--- config.mk ---
export PLATFORM = asap7
export DESIGN_NAME = if_id_skid_reg
export DESIGN_NICKNAME = d
export VERILOG_FILES = /design/src/rtl/if_id_skid_reg.sv
export SDC_FILE = /design/constraint.sdc
export NUM_CORES = 1
export LEC_CHECK = 0
export ABC_CLOCK_PERIOD_IN_PS = 167
export BUFFER_PORTS_ARGS = -buffer_cell BUFx4_ASAP7_75t_R
export CORE_ASPECT_RATIO = 1.2
export CORE_MARGIN = 2.5
export CORE_UTILIZATION = 52
export CORNER = BC
export CTS_BUF_LIST = BUFx8_ASAP7_75t_R
export CTS_CLUSTER_DIAMETER = 50
export DETAILED_ROUTE_END_ITERATION = 6
export GPL_TIMING_DRIVEN = 0
export HOLD_SLACK_MARGIN = 2.0
export PLACE_DENSITY = 0.82
export SLEW_MARGIN = 10
export SYNTH_ARGS = -nofsm -noshare
export SYNTH_HDL_FRONTEND = slang
export SYNTH_SLANG_ARGS = --single-unit
--- constraint.sdc ---
# times in ps, capacitances in fF
create_clock -name clk -period 167 [get_ports clk]
set_input_delay 0 -clock clk [delete_from_list [all_inputs] [get_ports clk]]
set_output_delay 0 -clock clk [all_outputs]
set_load 2 [all_outputs]
--- src/rtl/if_id_skid_reg.sv ---
// IF/ID pipeline register with a valid/ready handshake and a 2-entry skid buffer.
// Handshake outputs come from registered state only, so decode's ready never reaches fetch combinationally.
module if_id_skid_reg #(
  parameter int ADDR_W = 32,
  parameter int INST_W = 32,
  parameter int SIDE_W = 1,
  parameter logic [ADDR_W-1:0] RST_PC = '0
) (
  input  logic              clk,
  input  logic              rst,
  input  logic              if_valid,
  output logic              if_ready,
  input  logic [ADDR_W-1:0] if_pc,
  input  logic [INST_W-1:0] if_inst,
  input  logic [SIDE_W-1:0] if_side,
  input  logic              flush,
  output logic              id_valid,
  input  logic              id_ready,
  output logic [ADDR_W-1:0] id_pc,
  output logic [INST_W-1:0] id_inst,
  output logic [SIDE_W-1:0] id_side,
  output logic [1:0]        occupancy
);

  localparam logic [1:0] EMPTY = 2'd0;
  localparam logic [1:0] ONE   = 2'd1;
  localparam logic [1:0] FULL  = 2'd2;

  logic [1:0]        state;
  logic [ADDR_W-1:0] skid_pc;
  logic [INST_W-1:0] skid_inst;
  logic [SIDE_W-1:0] skid_side;
  logic              in_fire;
  logic              out_fire;

  assign if_ready  = (state != FULL);
  assign id_valid  = (state != EMPTY);
  assign occupancy = state;
  assign in_fire   = if_valid & if_ready;
  assign out_fire  = id_valid & id_ready;

  // Main register feeds id_* directly; skid catches the entry accepted while decode stalls.
  always_ff @(posedge clk) begin
    if (!rst) begin
      state     <= EMPTY;
      id_pc     <= RST_PC;
      id_inst   <= '0;
      id_side   <= '0;
      skid_pc   <= '0;
      skid_inst <= '0;
      skid_side <= '0;
    end else if (flush) begin
      state   <= EMPTY;
      id_pc   <= RST_PC;
      id_inst <= '0;
      id_side <= '0;
    end else begin
      case (state)
        EMPTY: begin
          if (in_fire) begin
            state   <= ONE;
            id_pc   <= if_pc;
            id_inst <= if_inst;
            id_side <= if_side;
          end
        end
        ONE: begin
          if (in_fire && !out_fire) begin
            state     <= FULL;
            skid_pc   <= if_pc;
            skid_inst <= if_inst;
            skid_side <= if_side;
          end else if (!in_fire && out_fire) begin
            state <= EMPTY;
          end else if (in_fire && out_fire) begin
            id_pc   <= if_pc;
            id_inst <= if_inst;
            id_side <= if_side;
          end
        end
        FULL: begin
          if (out_fire) begin
            state   <= ONE;
            id_pc   <= skid_pc;
            id_inst <= skid_inst;
            id_side <= skid_side;
          end
        end
        default: state <= EMPTY;
      endcase
    end
  end

endmodule
--- asap7_excerpts/config.mk ---
# Excerpt of asap7/config.mk
# A value set with ?= is a default, which the design's own settings replace.
export DONT_USE_CELLS          = *x1p*_ASAP7* *xp*_ASAP7*
export DONT_USE_CELLS          += SDF* ICG*
export IO_PLACER_H             ?= M4
export IO_PLACER_V             ?= M5
export PLACE_DENSITY ?= 0.60
export MIN_ROUTING_LAYER       ?= M2
export MIN_CLK_ROUTING_LAYER   ?= M4
export MAX_ROUTING_LAYER       ?= M7
--- asap7_excerpts/tech.lef ---
# Excerpt of asap7/lef/asap7_tech_1x_201209.lef
LAYER M2
  TYPE ROUTING ;
  DIRECTION HORIZONTAL ;
  WIDTH 0.018 ;
  PITCH 0.045 0.036 ;
END M2
LAYER M3
  TYPE ROUTING ;
  DIRECTION VERTICAL ;
  PITCH 0.036 ;
  WIDTH 0.018 ;
END M3
LAYER M4
  TYPE ROUTING ;
  DIRECTION HORIZONTAL ;
  PITCH 0.048 ;
  WIDTH 0.024 ;
END M4
LAYER M5
  TYPE ROUTING ;
  DIRECTION VERTICAL ;
  PITCH 0.048 ;
  WIDTH 0.024 ;
END M5
LAYER M6
  TYPE ROUTING ;
  DIRECTION HORIZONTAL ;
  PITCH 0.064 ;
  WIDTH 0.032 ;
END M6
LAYER M7
  TYPE ROUTING ;
  DIRECTION VERTICAL ;
  PITCH 0.064 ;
  WIDTH 0.032 ;
  TYPE ROUTING ;
  DIRECTION VERTICAL ;
END M7
# Excerpt of asap7/lef/asap7sc7p5t_28_R_1x_220121a.lef
SITE asap7sc7p5t
  CLASS CORE ;
  SIZE 0.054 BY 0.270 ;
END asap7sc7p5t
--- asap7_excerpts/setRC.tcl ---
# Excerpt of asap7/setRC.tcl
# kohm/um and fF/um, for estimates until the routed wires are extracted.
set_layer_rc -layer M2 -resistance 4.62311E-02 -capacitance 1.84542E-01
set_layer_rc -layer M3 -resistance 3.63251E-02 -capacitance 1.53955E-01
set_layer_rc -layer M4 -resistance 2.03083E-02 -capacitance 1.89434E-01
set_layer_rc -layer M5 -resistance 1.93005E-02 -capacitance 1.71593E-01
set_layer_rc -layer M6 -resistance 1.18619E-02 -capacitance 1.76146E-01
set_layer_rc -layer M7 -resistance 1.25311E-02 -capacitance 1.47030E-01
set_wire_rc -signal -resistance 3.23151E-02 -capacitance 1.73323E-01
set_wire_rc -clock -resistance 5.13971E-02 -capacitance 1.44549E-01
--- asap7_excerpts/cells.lib ---
/* Excerpt of the cell library that the flow read, with its values unchanged. It holds, for a
   selection of cell families, the type with the most total area after synthesis of the first run.
   It also covers part of the worst setup path after synthesis of the first run. Delay tables are
   given for some arcs of that path, cut to the rows and columns near its slews and loads. All files
   have the units and conditions of the first. Everything else is left out. */
/* asap7/lib/NLDM/asap7sc7p5t_INVBUF_RVT_FF_nldm_220122.lib.gz */
library (asap7sc7p5t_INVBUF_RVT_FF_nldm_211120) {
  delay_model : table_lookup;
  capacitive_load_unit (1,ff);
  leakage_power_unit : "1pW";
  time_unit : "1ps";
  voltage_unit : "1V";
  input_threshold_pct_fall : 50;
  input_threshold_pct_rise : 50;
  nom_temperature : 0;
  nom_voltage : 0.77;
  output_threshold_pct_fall : 50;
  output_threshold_pct_rise : 50;
  slew_lower_threshold_pct_fall : 10;
  slew_lower_threshold_pct_rise : 10;
  slew_upper_threshold_pct_fall : 90;
  slew_upper_threshold_pct_rise : 90;
  operating_conditions (PVT_0P77V_0C) {
    process : 1;
    temperature : 0;
    voltage : 0.77;
  }
  lu_table_template (delay_template_7x7_x1) {
    variable_1 : input_net_transition;
    variable_2 : total_output_net_capacitance;
  }
  cell (BUFx2_ASAP7_75t_R) {
    area : 0.0729;
    pin (Y) {
      direction : output;
      function : "A";
      timing () {
        related_pin : "A";
        timing_sense : positive_unate;
        timing_type : combinational;
        cell_rise (delay_template_7x7_x1) {
          index_1 ("10, 20, 40");
          index_2 ("2.88, 5.76, 11.52");
          values ( \
            "16.6819, 20.7855, 28.5441", \
            "19.4002, 23.4934, 31.2509", \
            "23.184, 27.2907, 35.1222" \
          );
        }
      }
    }
    pin (A) {
      direction : input;
      capacitance : 0.577042;
      rise_capacitance : 0.577042;
      fall_capacitance : 0.576706;
    }
  }
  cell (INVx1_ASAP7_75t_R) {
    area : 0.04374;
    pin (Y) {
      direction : output;
      function : "!A";
      timing () {
        related_pin : "A";
        timing_sense : negative_unate;
        timing_type : combinational;
        cell_fall (delay_template_7x7_x1) {
          index_1 ("10, 20, 40");
          index_2 ("1.44, 2.88, 5.76");
          values ( \
            "7.93671, 11.3697, 17.9746", \
            "10.1602, 14.3589, 21.2492", \
            "13.0167, 18.6943, 27.2499" \
          );
        }
      }
    }
    pin (A) {
      direction : input;
      capacitance : 0.683716;
      rise_capacitance : 0.683678;
      fall_capacitance : 0.683716;
    }
  }
}
/* asap7/lib/NLDM/asap7sc7p5t_OA_RVT_FF_nldm_211120.lib.gz */
library (asap7sc7p5t_OA_RVT_FF_nldm_211120) {
  lu_table_template (delay_template_7x7_x1) {
    variable_1 : input_net_transition;
    variable_2 : total_output_net_capacitance;
  }
  cell (OA211x2_ASAP7_75t_R) {
    area : 0.11664;
    leakage_power () {
      value : 109.87;
    }
    pin (Y) {
      direction : output;
      function : "(A1 * B * C) + (A2 * B * C)";
      timing () {
        related_pin : "A2";
        timing_sense : positive_unate;
        timing_type : combinational;
        cell_rise (delay_template_7x7_x1) {
          index_1 ("20, 40, 80");
          index_2 ("1.44, 2.88");
          values ( \
            "22.9453, 25.7867", \
            "27.1119, 30.025", \
            "32.6219, 35.5712" \
          );
        }
      }
    }
    pin (A1) {
      direction : input;
      capacitance : 0.541166;
      rise_capacitance : 0.536639;
      fall_capacitance : 0.541166;
    }
    pin (A2) {
      direction : input;
      capacitance : 0.570419;
      rise_capacitance : 0.570067;
      fall_capacitance : 0.570419;
    }
    pin (B) {
      direction : input;
      capacitance : 0.437017;
      rise_capacitance : 0.437017;
      fall_capacitance : 0.430291;
    }
    pin (C) {
      direction : input;
      capacitance : 0.447261;
      rise_capacitance : 0.447261;
      fall_capacitance : 0.439142;
    }
  }
  cell (OA21x2_ASAP7_75t_R) {
    area : 0.10206;
    pin (Y) {
      direction : output;
      function : "(A1 * B) + (A2 * B)";
      timing () {
        related_pin : "A2";
        timing_sense : positive_unate;
        timing_type : combinational;
        cell_rise (delay_template_7x7_x1) {
          index_1 ("5, 10, 20");
          index_2 ("1.44, 2.88, 5.76");
          values ( \
            "15.2143, 17.7537, 22.1247", \
            "16.5926, 19.1316, 23.4977", \
            "19.3188, 21.8512, 26.2193" \
          );
        }
      }
    }
    pin (A1) {
      direction : input;
      capacitance : 0.618357;
      rise_capacitance : 0.61012;
      fall_capacitance : 0.618357;
    }
    pin (A2) {
      direction : input;
      capacitance : 0.64849;
      rise_capacitance : 0.64849;
      fall_capacitance : 0.648421;
    }
    pin (B) {
      direction : input;
      capacitance : 0.636321;
      rise_capacitance : 0.636321;
      fall_capacitance : 0.629252;
    }
  }
}
/* asap7/lib/NLDM/asap7sc7p5t_SIMPLE_RVT_FF_nldm_211120.lib.gz */
library (asap7sc7p5t_SIMPLE_RVT_FF_nldm_250407) {
  lu_table_template (delay_template_7x7) {
    variable_1 : input_net_transition;
    variable_2 : total_output_net_capacitance;
  }
  cell (NAND2x1_ASAP7_75t_R) {
    area : 0.08748;
    cell_leakage_power : 73.0228;
    leakage_power () {
      value : 73.0228;
    }
    pin (Y) {
      direction : output;
      function : "(!A) + (!B)";
      timing () {
        related_pin : "A";
        timing_sense : negative_unate;
        timing_type : combinational;
        cell_rise (delay_template_7x7) {
          index_1 ("20, 40, 80");
          index_2 ("1.44, 2.88, 5.76");
          values ( \
            "14.6909, 18.764, 26.4519", \
            "19.5726, 24.8797, 33.49", \
            "26.6672, 33.6571, 44.9163" \
          );
        }
      }
    }
    pin (A) {
      direction : input;
      capacitance : 1.07898;
      rise_capacitance : 1.07898;
      fall_capacitance : 1.04531;
    }
    pin (B) {
      direction : input;
      capacitance : 1.08055;
      rise_capacitance : 1.07894;
      fall_capacitance : 1.08055;
    }
  }
}
/* asap7/lib/NLDM/asap7sc7p5t_SEQ_RVT_FF_nldm_220123.lib */
library (asap7sc7p5t_SEQ_RVT_FF_nldm_220123) {
  lu_table_template (delay_template_7x7) {
    variable_1 : input_net_transition;
    variable_2 : total_output_net_capacitance;
  }
  cell (DFFHQNx1_ASAP7_75t_R) {
    area : 0.2916;
    leakage_power () {
      value : 150.698;
    }
    pin (QN) {
      direction : output;
      function : "IQN";
      timing () {
        related_pin : "CLK";
        timing_sense : non_unate;
        timing_type : rising_edge;
        cell_rise (delay_template_7x7) {
          index_1 ("5, 10");
          index_2 ("2.88, 5.76, 11.52");
          values ( \
            "42.5329, 51.6495, 67.6078", \
            "44.0722, 53.2093, 69.1807" \
          );
        }
      }
    }
    pin (CLK) {
      direction : input;
      capacitance : 0.52201;
      rise_capacitance : 0.517449;
      fall_capacitance : 0.52201;
    }
    pin (D) {
      direction : input;
      capacitance : 0.62135;
      rise_capacitance : 0.62135;
      fall_capacitance : 0.619256;
    }
    ff (IQN,IQNN) {
      clocked_on : "CLK";
      next_state : "!D";
    }
  }
}
; ---- The excerpt's cells in the synthesized netlist of the first run
[synth_cells_by_type]
columns = lib_cell, n, total_area_um2
row1 = DFFHQNx1, 132, 38.491
row2 = OA211x2, 131, 15.280
row3 = OA21x2, 66, 6.736
row4 = NAND2x1, 69, 6.036
row5 = INVx1, 134, 5.861
row6 = BUFx2, 48, 3.499
row7 = other types (11), 156, 14.026
row8 = all cells, 736, 89.929

; ---- Cell delays on the worst setup path before layout of the first run
; OpenSTA, ideal clock, no wires.
[synth_launch]
path_kind = flip-flop to flip-flop
launch_clk_at_ps = 0.0
[synth_path_arcs]
columns = lib_cell, pins, edges, input_slew_ps, load_fF, arc_delay_ps, t_out_ps
row1 = DFFHQNx1, CLK -> QN, rise -> rise, 0.0, 3.90, 44.2, 44.2
row2 = INVx1, A -> Y, rise -> fall, 31.6, 3.97, 19.8, 64.0
row3 = NAND2x1, A -> Y, fall -> rise, 25.7, 2.31, 18.8, 82.8
row4 = BUFx2, A -> Y, rise -> rise, 22.5, 5.72, 23.9, 106.7
row5 = BUFx2, A -> Y, rise -> rise, 20.1, 7.94, 26.4, 133.2
row6 = OA211x2, A2 -> Y, rise -> rise, 26.5, 0.65, 22.7, 155.9
row7 = OA21x2, A2 -> Y, rise -> rise, 8.0, 0.62, 14.6, 170.5
[synth_capture]
arrival_time_ps = 170.5
t_required_ps = 151.9
slack_ps = -18.6

==> metrics.md, run 1 <==
| Metric | Value |
|---|---|
| Clock latency on the worst-skew pair | between 40 and 50 ps |
| Cell Count, Final, Fillers Out | approximately 1200 |
| Synth top area share | 42.8% |
| Area Overhead vs Synth | 48.0% |
| Vias in the first global route | around 7800 |
| Top cell by count, worst path | OA211x2 |
| DIE WIDTH | approximately 17 µm |
| Cell breakdown of the critical path | OA211x2 > AO21x2 > BUFx3 > BUFx6f > OA211x2 > OA21x2 |
| Routed vias/inst | 6.63 |
| DR vias | roughly 8100 |
| Post-synthesis cell count | approximately 740 |
| Fin crit period | 188 ps |
| Mapped cell area | about 90 µm² |
| Top delay family on crit path | compound AO/OA/AOI/OAI gates |
| CTS Buffer Depth | 2 |
| Share of layout cells above drive strength 1 | about three fifths |
| Distinct cell type count after synthesis | 17 |
| Largest area contributor in the netlist | DFFHQNx1 |
| Diodes inserted | 0 |
| Internal | 2.12 mW |
| Clock Pin Slew Worst Setup and Hold Paths | 12 ps |
| DRC viols | 0 |
| DRT Pass-1 Iters | 4 |
| Post-route cell area | 133 µm² |
| Rows | 52 |
| RSZ-0062 raised after global routing | yes |
| Final Slew Violations | 0 |
| Final Util | 79.5% |
| M2 WL | approximately 820 µm |
| Hold Crit Class | input port to flop |
| Status | finished, violations left |
| Slowest cell delay on critical path | between 40 and 50 ps |
| Failing checks | negative setup slack |
| Design Power | ~2.8 mW |
| Post-DRT Antenna Nets | 0 |
| Fin crit share | 113% |
| Worst path required time | roughly 210 ps |
| MaxCap Viol Count | 0 |
| H-Tree Level Count | 4 |
| HPWL after detailed placement | roughly 1.7 mm |
| Slowest-stage cell, CP | DFFHQNx2 |
| Switch Pwr | roughly 0.7 mW |
| Fin Clk Skew | 3.02 ps |
| Port bufs | about 140 |
| Root Buffer | BUFx8 |
| Leakage | a little over 90 nW |
| GR Overflow Total | 0 |
| Synth Register Bits | 132 |
| Wire length on M3 | around 1.4 mm |
| Combinational Power Share | about 18% |
| Max-slew headroom | 87.6% |
| Total GRT Usage | approximately 9.1% |
| Clock power share | about 38% |
| Placer congestion estimate | between 0.5 and 0.6 |
| Drt wl/cell | 2.13 µm |
| Core area | around 170 µm² |
| DIE AREA | about 330 µm² |
| Pwr dens | approximately 21000 mW/mm² |
| Switching Fraction | between 20 and 30% |
| CP Data Arrival Time | 232 ps |
| First-pass GRT wire length | about 4 mm |
| Initial Util | approximately 54% |
| Ys Warns | 1 |
| Achievable Freq | roughly 5300 MHz |
| Sequential Power Share | between 40 and 50% |
| Dpl ws | -31.5 ps |
| Die H | around 19 µm |
| CTS Buf Count | 17 |
| Peak VDD IR | around 11 mV |
| Worst setup EP type | flop |
| Syn Nets | ~810 |
| # clock sinks | approximately 130 |
| DRT Wirelength | around 2.6 mm |
| DRT iter0 DRCs | around 200 |
| Worst setup path class | flop to flop |
| Crit Path Max Fanout | 6 |
| Mean post-synth cell area | roughly 0.12 µm² |
| Hold Vio Cnt, Final | 0 |
| IO Count | between 100 and 150 |
| M4 routed WL | ~300 µm |
| Dpl cells | about 980 |
| Worst setup margin | -21.4 ps |
| Top area cells in the synthesized netlist | DFFHQNx1 (43%), OA211x2 (17%), OA21x2 (7.5%) |
| Cell Area, Placed | approximately 110 µm² |
| Worst slew pin tran | between 30 and 40 ps |
| WP buf/inv | 2 |
| Largest net degree at the start of global routing | 17 |
| Most used cells in the layout excluding fill and tap cells | BUFx2 (207), BUFx4 (138), INVx1 (134), OA211x2 (131), DFFHQNx1 (131) |
| Layout Nets | ~1200 |
| Type of origin of the critical path | flop |
| TritonCTS clock tree | done |
| Final setup viols | between 100 and 150 |
| Seq/Total Area, Yosys | about 43% |
| Most common cell after layout, fill and taps aside | BUFx2 |
area by class of cell:
cell class                      instances  area, µm²
Multi-Input combinational cell        406       42.9
Sequential cell                       132       38.5
Fill cell                             660       34.4
Timing Repair Buffer                  342       30.7
Buffer                                 64       7.64
Inverter                              134       5.90
Clock buffer                           20       3.50
Tap cell                              104       3.03
Clock inverter                         12      0.977
power groups by stage:
stage                     Combinational [mW]  Clock, mW  Sequential [mW]
after floorplan                        0.246          0             1.30
final                                  0.508       1.08             1.26
after CTS                              0.478       1.08             1.26
after global routing                   0.526       1.11             1.26
after detailed placement               0.380          0             1.30
after global placement                 0.375          0             1.30
synth_stat cells:
library cell,number
AO21x1,66
AO21x2,1
BUFx2,48
NAND2x1,69
INVx1,134
OA21x2,66
AND2x2,3
OR3x1,1
DFFHQNx1,132
NOR2x1,65
OAI21x1,2
BUFx6f,4
BUFx4f,2
BUFx3,10
OA211x2,131
AND3x1,1
OR4x1,1
cell families (layout without fill, tap and decap cells):
| logic type | after synthesis | in the layout | synth area share (%) |
|---|---|---|---|
| flip-flops | 132 | 132 | 42.8 |
| AND/OR/NAND/NOR | 140 | 140 | 13.6 |
| buffers and inverters | 198 | 572 | 12.3 |
| AO/OA/AOI/OAI | 266 | 266 | 31.3 |
layer usage:
metal  vias up  GRT usage, %  part of all wire, %
M7           -             0                    0
M5           0          2.69                  4.3
M3         554          19.6                   52
M6           0             0                    0
M4         106          4.14                   12
M2        4249          17.7                   32
M1        3144             -                    -
state kept, by name (all words and copies together), names as in the netlist:
signal,cells
id_pc,32
skid_inst,32
id_inst,32
skid_side,1
occupancy,2
id_side,1
skid_pc,32
through the flow:
step                      hold WS, ps  setup TNS, ps
after floorplan                  4.42          -1356
after global placement           24.8          -2770
after detailed placement         26.2          -2952
final                            4.14          -2257
after CTS                        2.07          -2261
after global routing             2.29          -2693
worst reg2reg max path: stages, from the launching register on:
cell	delay, ps
DFFHQNx2	46
OA211x2	31
AO21x2	26
BUFx3	23
BUFx6f	16
OA211x2	26
OA21x2	17
worst paths after layout:
kind | to | slack [ps] | cells after the start | start
max reg2reg | id_pc[23]$_SDFFE_PP0P_ | -21 | 6 | occupancy[1]$_SDFFE_PP0P_
max | id_pc[23]$_SDFFE_PP0P_ | -21 | 6 | occupancy[1]$_SDFFE_PP0P_
min reg2reg | id_pc[10]$_SDFFE_PP0P_ | 52 | 2 | id_pc[10]$_SDFFE_PP0P_
min | skid_inst[26]$_SDFFE_PN0P_ | 4 | 4 | if_inst[26]
repair_timing:
| item | 4_1_cts | 5_1_grt |
|---|---|---|
| hold buffers | 163 | 14 |
| hold endpoints to repair | 67 | 14 |
| gates cloned | 11 | 6 |
| gates resized for setup | 70 | 33 |
| pin swaps | 32 | 28 |
| endpoints found under the setup margin | 134 | 133 |
| setup buffers | 6 | 6 |
(Power assumes the default switching activity.)
==> run 2: changes to the inputs <==
--- a/config.mk
+++ b/config.mk
@@ -5,18 +5,17 @@
 export SDC_FILE = /design/constraint.sdc
 export NUM_CORES = 1
 export LEC_CHECK = 0
-export ABC_CLOCK_PERIOD_IN_PS = 167
 export BUFFER_PORTS_ARGS = -buffer_cell BUFx4_ASAP7_75t_R
 export CORE_ASPECT_RATIO = 1.2
 export CORE_MARGIN = 2.5
-export CORE_UTILIZATION = 52
+export CORE_UTILIZATION = 55
 export CORNER = BC
 export CTS_BUF_LIST = BUFx8_ASAP7_75t_R
 export CTS_CLUSTER_DIAMETER = 50
 export DETAILED_ROUTE_END_ITERATION = 6
 export GPL_TIMING_DRIVEN = 0
 export HOLD_SLACK_MARGIN = 2.0
-export PLACE_DENSITY = 0.82
+export PLACE_DENSITY = 0.83
 export SLEW_MARGIN = 10
 export SYNTH_ARGS = -nofsm -noshare
 export SYNTH_HDL_FRONTEND = slang
==> constraint.sdc (replaced) <==
# times in ps, capacitances in fF
create_clock -name clk -period 190 [get_ports clk]
set_input_delay 0 -clock clk [delete_from_list [all_inputs] [get_ports clk]]
set_output_delay 0 -clock clk [all_outputs]
set_load 2 [all_outputs]
==> run 2 against run 1 <==
Effect of this change: the run still ends with negative setup slack unresolved; clock skew shrank 0.64 ps; critical path depth decreased by 1; first-iteration DRC count shrank 29%; die area down 4.0%; largest cell class unchanged.
==> metrics.md, run 2 (synthesis results as in run 1) <==
| Metric | Value |
|---|---|
| Cell breakdown of the critical path | OA211x2 > AO21x2 > BUFx2 > OA211x2 > OA21x2 |
| Reg2Reg Setup Slack | -0.1 ps |
| Peak VDD IR | approximately 7.5 mV |
| Leakage | 79.1 nW |
| CP Data Arrival Time | around 230 ps |
| IO Count | ~140 |
| Die H | around 19 µm |
| Slowest cell delay on critical path | around 49 ps |
| Hold Crit Class | input port to flop |
| DRC viols | 0 |
| Core area | around 160 µm² |
| Fin crit share | 100% |
| Post-DRT Antenna Nets | 0 |
| Root Buffer | BUFx8 |
| Top delay family on crit path | compound AO/OA/AOI/OAI gates |
| R2r startpoint | occupancy[1]$_SDFFE_PP0P_ |
| Clock latency on the worst-skew pair | ~47 ps |
| Vias in the first global route | about 7400 |
| Total GRT Usage | between 8 and 9% |
| DRT Wirelength | 2.35 mm |
| Final Slew Violations | 0 |
| Setup TNS Final | -0.120 ps |
| R2r endpoint | id_inst[6]$_SDFFE_PP0P_ |
| Fin crit period | about 190 ps |
| Diodes inserted | 0 |
| DIE AREA | about 320 µm² |
| # clock sinks | around 130 |
| Worst path required time | about 230 ps |
| Slowest-stage cell, CP | DFFHQNx2 |
| Worst slew pin tran | ~46 ps |
| WP buf/inv | 1 |
| DRT iter0 DRCs | between 100 and 150 |
| Crit path to | id_inst[6]$_SDFFE_PP0P_ |
| Final setup viols | 1 |
| Failing checks | negative setup slack |
| Clock Pin Slew Worst Setup and Hold Paths | 11 ps |
| Worst setup margin | -0.120 ps |
| Max-slew headroom | between 80% and 90% |
| MaxCap Viol Count | 0 |
| Routed vias/inst | 6.61 |
| Top cell by count, worst path | OA211x2 |
| DIE WIDTH | 16.7 µm |
| Levels on crit path | 5 |
| Worst Setup SP | occupancy[1]$_SDFFE_PP0P_ |
| Most common cell after layout, fill and taps aside | BUFx2 |
| Achievable Freq | 5260 MHz |
| First-pass GRT wire length | between 3 and 4 mm |
| Pwr dens | just under 20000 mW/mm² |
| DR vias | 7676 |
| RSZ-0062 raised after global routing | yes |
| Port bufs | about 140 |
| Layout Nets | roughly 1100 |
| Filler cell count | 744 |
| Type of origin of the critical path | flop |
| Worst setup EP type | flop |
| HPWL after detailed placement | between 1.5 and 2 mm |
| Area Overhead vs Synth | 36.7% |
| DRT Pass-1 Iters | 4 |
| Worst setup path class | flop to flop |
| Rows | 51 |
| CTS Buffer Depth | 2 |
| Drt wl/cell | between 2 and 2.5 µm |
| FF-to-FF path depth | 5 |
| Status | finished, violations left |
| Hold Vio Cnt, Final | 0 |
| Initial Util | a little under three fifths |
| CTS Buf Count | 17 |
| H-Tree Level Count | 4 |
| Placer congestion estimate | ~0.54 |
| Fin Clk Skew | ~2.4 ps |
| Share of layout cells above drive strength 1 | a little under three fifths |
| Largest net degree at the start of global routing | 17 |
| GR Overflow Total | 0 |
| TritonCTS clock tree | done |
| Design Power | between 2 and 2.5 mW |
| Crit Path Max Fanout | 10 |
| Most used cells in the layout excluding fill and tap cells | BUFx2 (196), INVx1 (139), BUFx4 (138), OA211x2 (131), DFFHQNx1 (131) |
run 2: cell types whose count changed in the layout (fill, tap and decap cells not counted), moves of 5 or more:
cell,change
BUFx4f,+7
BUFx6f,-26
INVx1,+5
BUFx3,-10
BUFx2,-11
INVx5,-5
NAND2x1,+41
NAND2x2,-41
BUFx12f,-10
run 2: worst min path at each step:
stage	start	end	slack, ps	cells after the start
floorplan	id_ready	occupancy[1]$_SDFFE_PP0P_	4	2
finish	if_pc[30]	skid_pc[30]$_SDFFE_PN0P_	4	4
detailed placement	id_ready	occupancy[1]$_SDFFE_PP0P_	26	3
global route	if_inst[18]	skid_inst[18]$_SDFFE_PN0P_	2	4
global placement	id_ready	occupancy[1]$_SDFFE_PP0P_	25	3
CTS	if_inst[11]	skid_inst[11]$_SDFFE_PN0P_	2	4
run 2: layout make-up:
type | count | area [µm²] | area share [%]
repair buffers | 292 | 25.4 | 20.6
well taps | 102 | 2.97 | 2.42
inverters | 134 | 5.89 | 4.79
clock inverters | 11 | 0.569 | 0.462
multi-input cells | 406 | 40.4 | 32.9
clock buffers | 20 | 3.50 | 2.85
plain buffers | 64 | 5.70 | 4.64
flip-flops and latches | 132 | 38.5 | 31.3
run 2: per-stage QoR:
step / cells / worst slack (ps) / utilization (%) / instance area (µm²) / hold slack (ps)
3_3_place_gp: 976 / -15.2 / 66.9 / 107 / 24.6
4_1_cts: 1157 / -1.21 / 76.4 / 122 / 2.07
6_report: 1161 / -0.120 / 76.9 / 123 / 3.75
5_1_grt: 1161 / -3.32 / 76.9 / 123 / 2.08
3_5_place_dp: 976 / -16.5 / 66.9 / 107 / 25.9
2_1_floorplan: 736 / 4.44 / - / 89.9 / 4.42
run 2: worst min-delay path, delay by kind of cell:
family                 cells  cell delay, ps
buffers and inverters      3              41
AOI/OAI and AO/OA          1              21
run 2: repair_timing:
| action | 4_1_cts | 5_1_grt |
|---|---|---|
| endpoints found under the hold margin | 67 | 2 |
| hold buffers | 149 | 2 |
| setup endpoints to repair | 84 | 90 |
| setup buffers | 1 | 1 |
| resized for setup | 7 | 14 |
| pin swaps | 0 | 1 |
| cloned | 0 | 1 |
run 2: power breakdown:
| part | internal, mW | switching [mW] |
|---|---|---|
| Sequential | 1.09 | 0.0197 |
| Combinational | 0.242 | 0.161 |
| Clock | 0.488 | 0.383 |
run 2: metal layers:
layer | wire (µm) | share of wire (%) | track usage (%) | up-vias
M4 | 268 | 11 | 4.08 | 120
M5 | 113 | 4.8 | 3.35 | 4
M7 | 0 | 0 | 0 | -
M3 | 1190 | 51 | 19.0 | 508
M2 | 780 | 33 | 16.7 | 4001
M1 | - | - | - | 3043
M6 | 0 | 0 | 0 | 0
==> run 3: changes to the inputs <==
--- a/config.mk
+++ b/config.mk
@@ -5,6 +5,7 @@
 export SDC_FILE = /design/constraint.sdc
 export NUM_CORES = 1
 export LEC_CHECK = 0
+export ABC_AREA = 1
 export BUFFER_PORTS_ARGS = -buffer_cell BUFx4_ASAP7_75t_R
 export CORE_ASPECT_RATIO = 1.2
 export CORE_MARGIN = 2.5
@@ -15,7 +16,7 @@
 export DETAILED_ROUTE_END_ITERATION = 6
 export GPL_TIMING_DRIVEN = 0
 export HOLD_SLACK_MARGIN = 2.0
-export PLACE_DENSITY = 0.83
+export PLACE_DENSITY = 0.81
 export SLEW_MARGIN = 10
 export SYNTH_ARGS = -nofsm -noshare
 export SYNTH_HDL_FRONTEND = slang
==> run 3 against run 2 <==
Effect of this change: the run now ends clean; first-iteration DRC count decreased by 24%; via count grew 7.8%; cell area rose by 20%; combinational power increased by 34%; clock power shrank 0.5%; clock skew up 0.32 ps; clock-buffer cell count is 2 lower; fmax is 2.8% higher; die area grew 14%; total power increased by 5.3%; sequential cell count stayed put; utilization down 0.45 points; critical endpoint is now id_inst[14]$_SDFFE_PP0P_.
==> metrics.md, run 3 <==
| Metric | Value |
|---|---|
| DIE WIDTH | 17.8 µm |
| CTS Buf Count | 17 |
| Post-synthesis cell count | 930 |
| Count leader, synth | NAND2x1 |
| Sequential Power Share | 43.9% |
| Seq/Total Area, Yosys | between 30% and 40% |
| Rows | 56 |
| DR vias | between 8000 and 9000 |
| Distinct cell type count after synthesis | 20 |
| Area Overhead vs Synth | 36.5% |
| DRT Pass-1 Iters | 4 |
| Worst setup path class | flop to flop |
| Final setup viols | 0 |
| Core area | 193 µm² |
| DRT Wirelength | 2.50 mm |
| DRT iter0 DRCs | between 100 and 150 |
| Filler cell count | roughly 1000 |
| First-pass GRT wire length | about 3.9 mm |
| Achievable Freq | 5410 MHz |
| Fin crit period | between 150 and 200 ps |
| Die H | 20.3 µm |
| Cell Count, Final, Fillers Out | between 1000 and 1500 |
| Largest net degree at the start of global routing | 17 |
| DRC viols | 0 |
| Peak VDD IR | 5.91 mV |
| Final Slew Violations | 0 |
| Reg2Reg Setup Slack | about 5.1 ps |
| Fin crit share | 97.3% |
| Initial Util | between 50% and 60% |
| CTS Buffer Depth | 2 |
| Largest area contributor in the netlist | DFFHQNx1 |
| Switching Fraction | about 28% |
| GR Overflow Total | 0 |
| Post-synth ARST share | 0% |
| Most used cells in the layout excluding fill and tap cells | BUFx2 (223), NAND2x1 (184), NOR2x1 (169), OAI21x1 (145), BUFx4 (140) |
| HPWL after detailed placement | about 1.7 mm |
| Layout Nets | around 1400 |
| Top area cells in the synthesized netlist | DFFHQNx1 (36%), OAI21x1 (16%), NAND2x1 (15%) |
| Post-DRT Antenna Nets | 0 |
| Mean post-synth cell area | approximately 0.12 µm² |
| Combinational Power Share | 21.5% |
| Fin Clk Skew | between 2 and 3 ps |
| Crit Path Max Fanout | 9 |
| MaxCap Viol Count | 0 |
| Most common cell after layout, fill and taps aside | BUFx2 |
| Status | complete, no violations |
| Synth top area share | 35.7% |
| Mapped cell area | approximately 110 µm² |
| Root Buffer | BUFx8 |
| Switch Pwr | between 0.6 and 0.7 mW |
| Clock Pin Slew Worst Setup and Hold Paths | 12 ps |
| Pwr dens | ~17000 mW/mm² |
| Dominant synthesized flop cell | DFFHQNx1 |
| Share of layout cells above drive strength 1 | 39.5% |
| Syn Nets | 1000 |
| IO Count | around 140 |
| Port bufs | about 140 |
| # clock sinks | roughly 130 |
| Diodes inserted | 0 |
| Drt wl/cell | around 1.8 µm |
| Clock latency on the worst-skew pair | around 48 ps |
| Max-slew headroom | roughly 83% |
| Worst setup margin | 5.13 ps |
| Ys Warns | 1 |
| Type of origin of the critical path | flop |
| Dpl cells | ~1200 |
| DIE AREA | between 300 and 400 µm² |
| Worst path required time | 228 ps |
| Hold Crit Class | input port to flop |
| Hold Vio Cnt, Final | 0 |
| Hold slack | roughly 4.7 ps |
| Leakage | 95.0 nW |
| Placer congestion estimate | approximately 0.53 |
| Vias in the first global route | 7961 |
| H-Tree Level Count | 4 |
| Dpl ws | -24.2 ps |
| Worst setup EP type | flop |
| Worst slew pin tran | 55.8 ps |
| Total GRT Usage | 8.41% |
| Synth Register Bits | roughly 130 |
| Routed vias/inst | around 5.8 |
| Top cells by count, synth | NAND2x1 (184), NOR2x1 (171), OAI21x1 (145), INVx1 (133), DFFHQNx1 (132) |
| Clock power share | about a third |
| CP Data Arrival Time | 223 ps |
| TritonCTS clock tree | done |
| Internal | 1.81 mW |
run 3: cell types whose count changed after synthesis, moves of 64 or more:
cell,previous run,this run
OAI21x1,2,145
OA211x2,131,0
NAND2x1,69,184
NOR2x1,65,171
AO21x1,66,1
OA21x2,66,1
AND2x2,3,67
run 3: final cells by class:
type | count | area, µm² | area share [%]
clock inverter | 13 | 0.846 | 0.574
buffer | 58 | 6.34 | 4.30
tap | 112 | 3.27 | 2.22
timing repair buffer | 357 | 30.3 | 20.6
sequential | 132 | 38.5 | 26.1
multi-input combinational | 603 | 58.9 | 40.0
clock buffer | 18 | 3.15 | 2.14
inverter | 136 | 6.07 | 4.12
run 3: power groups by stage:
| stage | clock [mW] | sequential [mW] | combinational, mW |
|---|---|---|---|
| 2_1_floorplan | 0 | 1.13 | 0.284 |
| 3_3_place_gp | 0 | 1.13 | 0.421 |
| 3_5_place_dp | 0 | 1.13 | 0.423 |
| 4_1_cts | 0.877 | 1.10 | 0.522 |
| 5_1_grt | 0.906 | 1.10 | 0.562 |
| 6_report | 0.867 | 1.10 | 0.539 |
run 3: what timing repair did:
action                     4_1_cts  5_1_grt
setup buffers                    4       12
resized for setup               22       42
hold endpoints to repair       132        0
setup endpoints to repair      126      128
pin swaps                        2        3
hold buffers                   203        0
gates cloned                     0        1
run 3: metrics by stage:
stage | util [%] | total power [mW] | instance area [µm²] | TNS [ps]
6_report | 76.5 | 2.51 | 147 | 0
4_1_cts | 75.1 | 2.50 | 145 | -30.9
2_1_floorplan | - | 1.42 | 108 | 0
3_5_place_dp | 65.0 | 1.56 | 125 | -1899
3_3_place_gp | 65.0 | 1.55 | 125 | -1729
5_1_grt | 76.5 | 2.57 | 147 | -5.53
run 3: layer usage:
| metal | vias up | share of wire, % | global-route usage, % | wire length (µm) |
|---|---|---|---|---|
| M4 | 91 | 9.7 | 4.07 | 244 |
| M6 | 0 | 0 | 0 | 0 |
| M7 | - | 0 | 0 | 0 |
| M3 | 337 | 50 | 17.9 | 1260 |
| M2 | 4314 | 35 | 16.1 | 886 |
| M1 | 3533 | - | - | - |
| M5 | 2 | 4.5 | 2.73 | 112 |
run 3: cells by family after synthesis:
group           Yosys count  share of synthesized area (%)
compound gates          164                           17.7
buf+inv                 195                           10.0
flops                   132                           35.7
simple gates            439                           36.6
run 3: worst paths after layout:
check | startpoint | to | cells after the start
hold / removal | rst | skid_inst[4]$_SDFFE_PN0P_ | 5
setup / recovery | occupancy[1]$_SDFFE_PP0P_ | id_inst[14]$_SDFFE_PP0P_ | 9
hold reg to reg | id_pc[26]$_SDFFE_PP0P_ | id_pc[26]$_SDFFE_PP0P_ | 3
setup reg to reg | occupancy[1]$_SDFFE_PP0P_ | id_inst[14]$_SDFFE_PP0P_ | 9
run 3: worst max-delay path, cell delays in order, from the launching register on:
cell	delay, ps
DFFHQNx1	38
BUFx6f	18
INVx5	13
NAND2x2	13
AOI21x1	20
BUFx6f	24
BUFx3	16
BUFx3	12
OAI21x1	7
NOR2x1	9
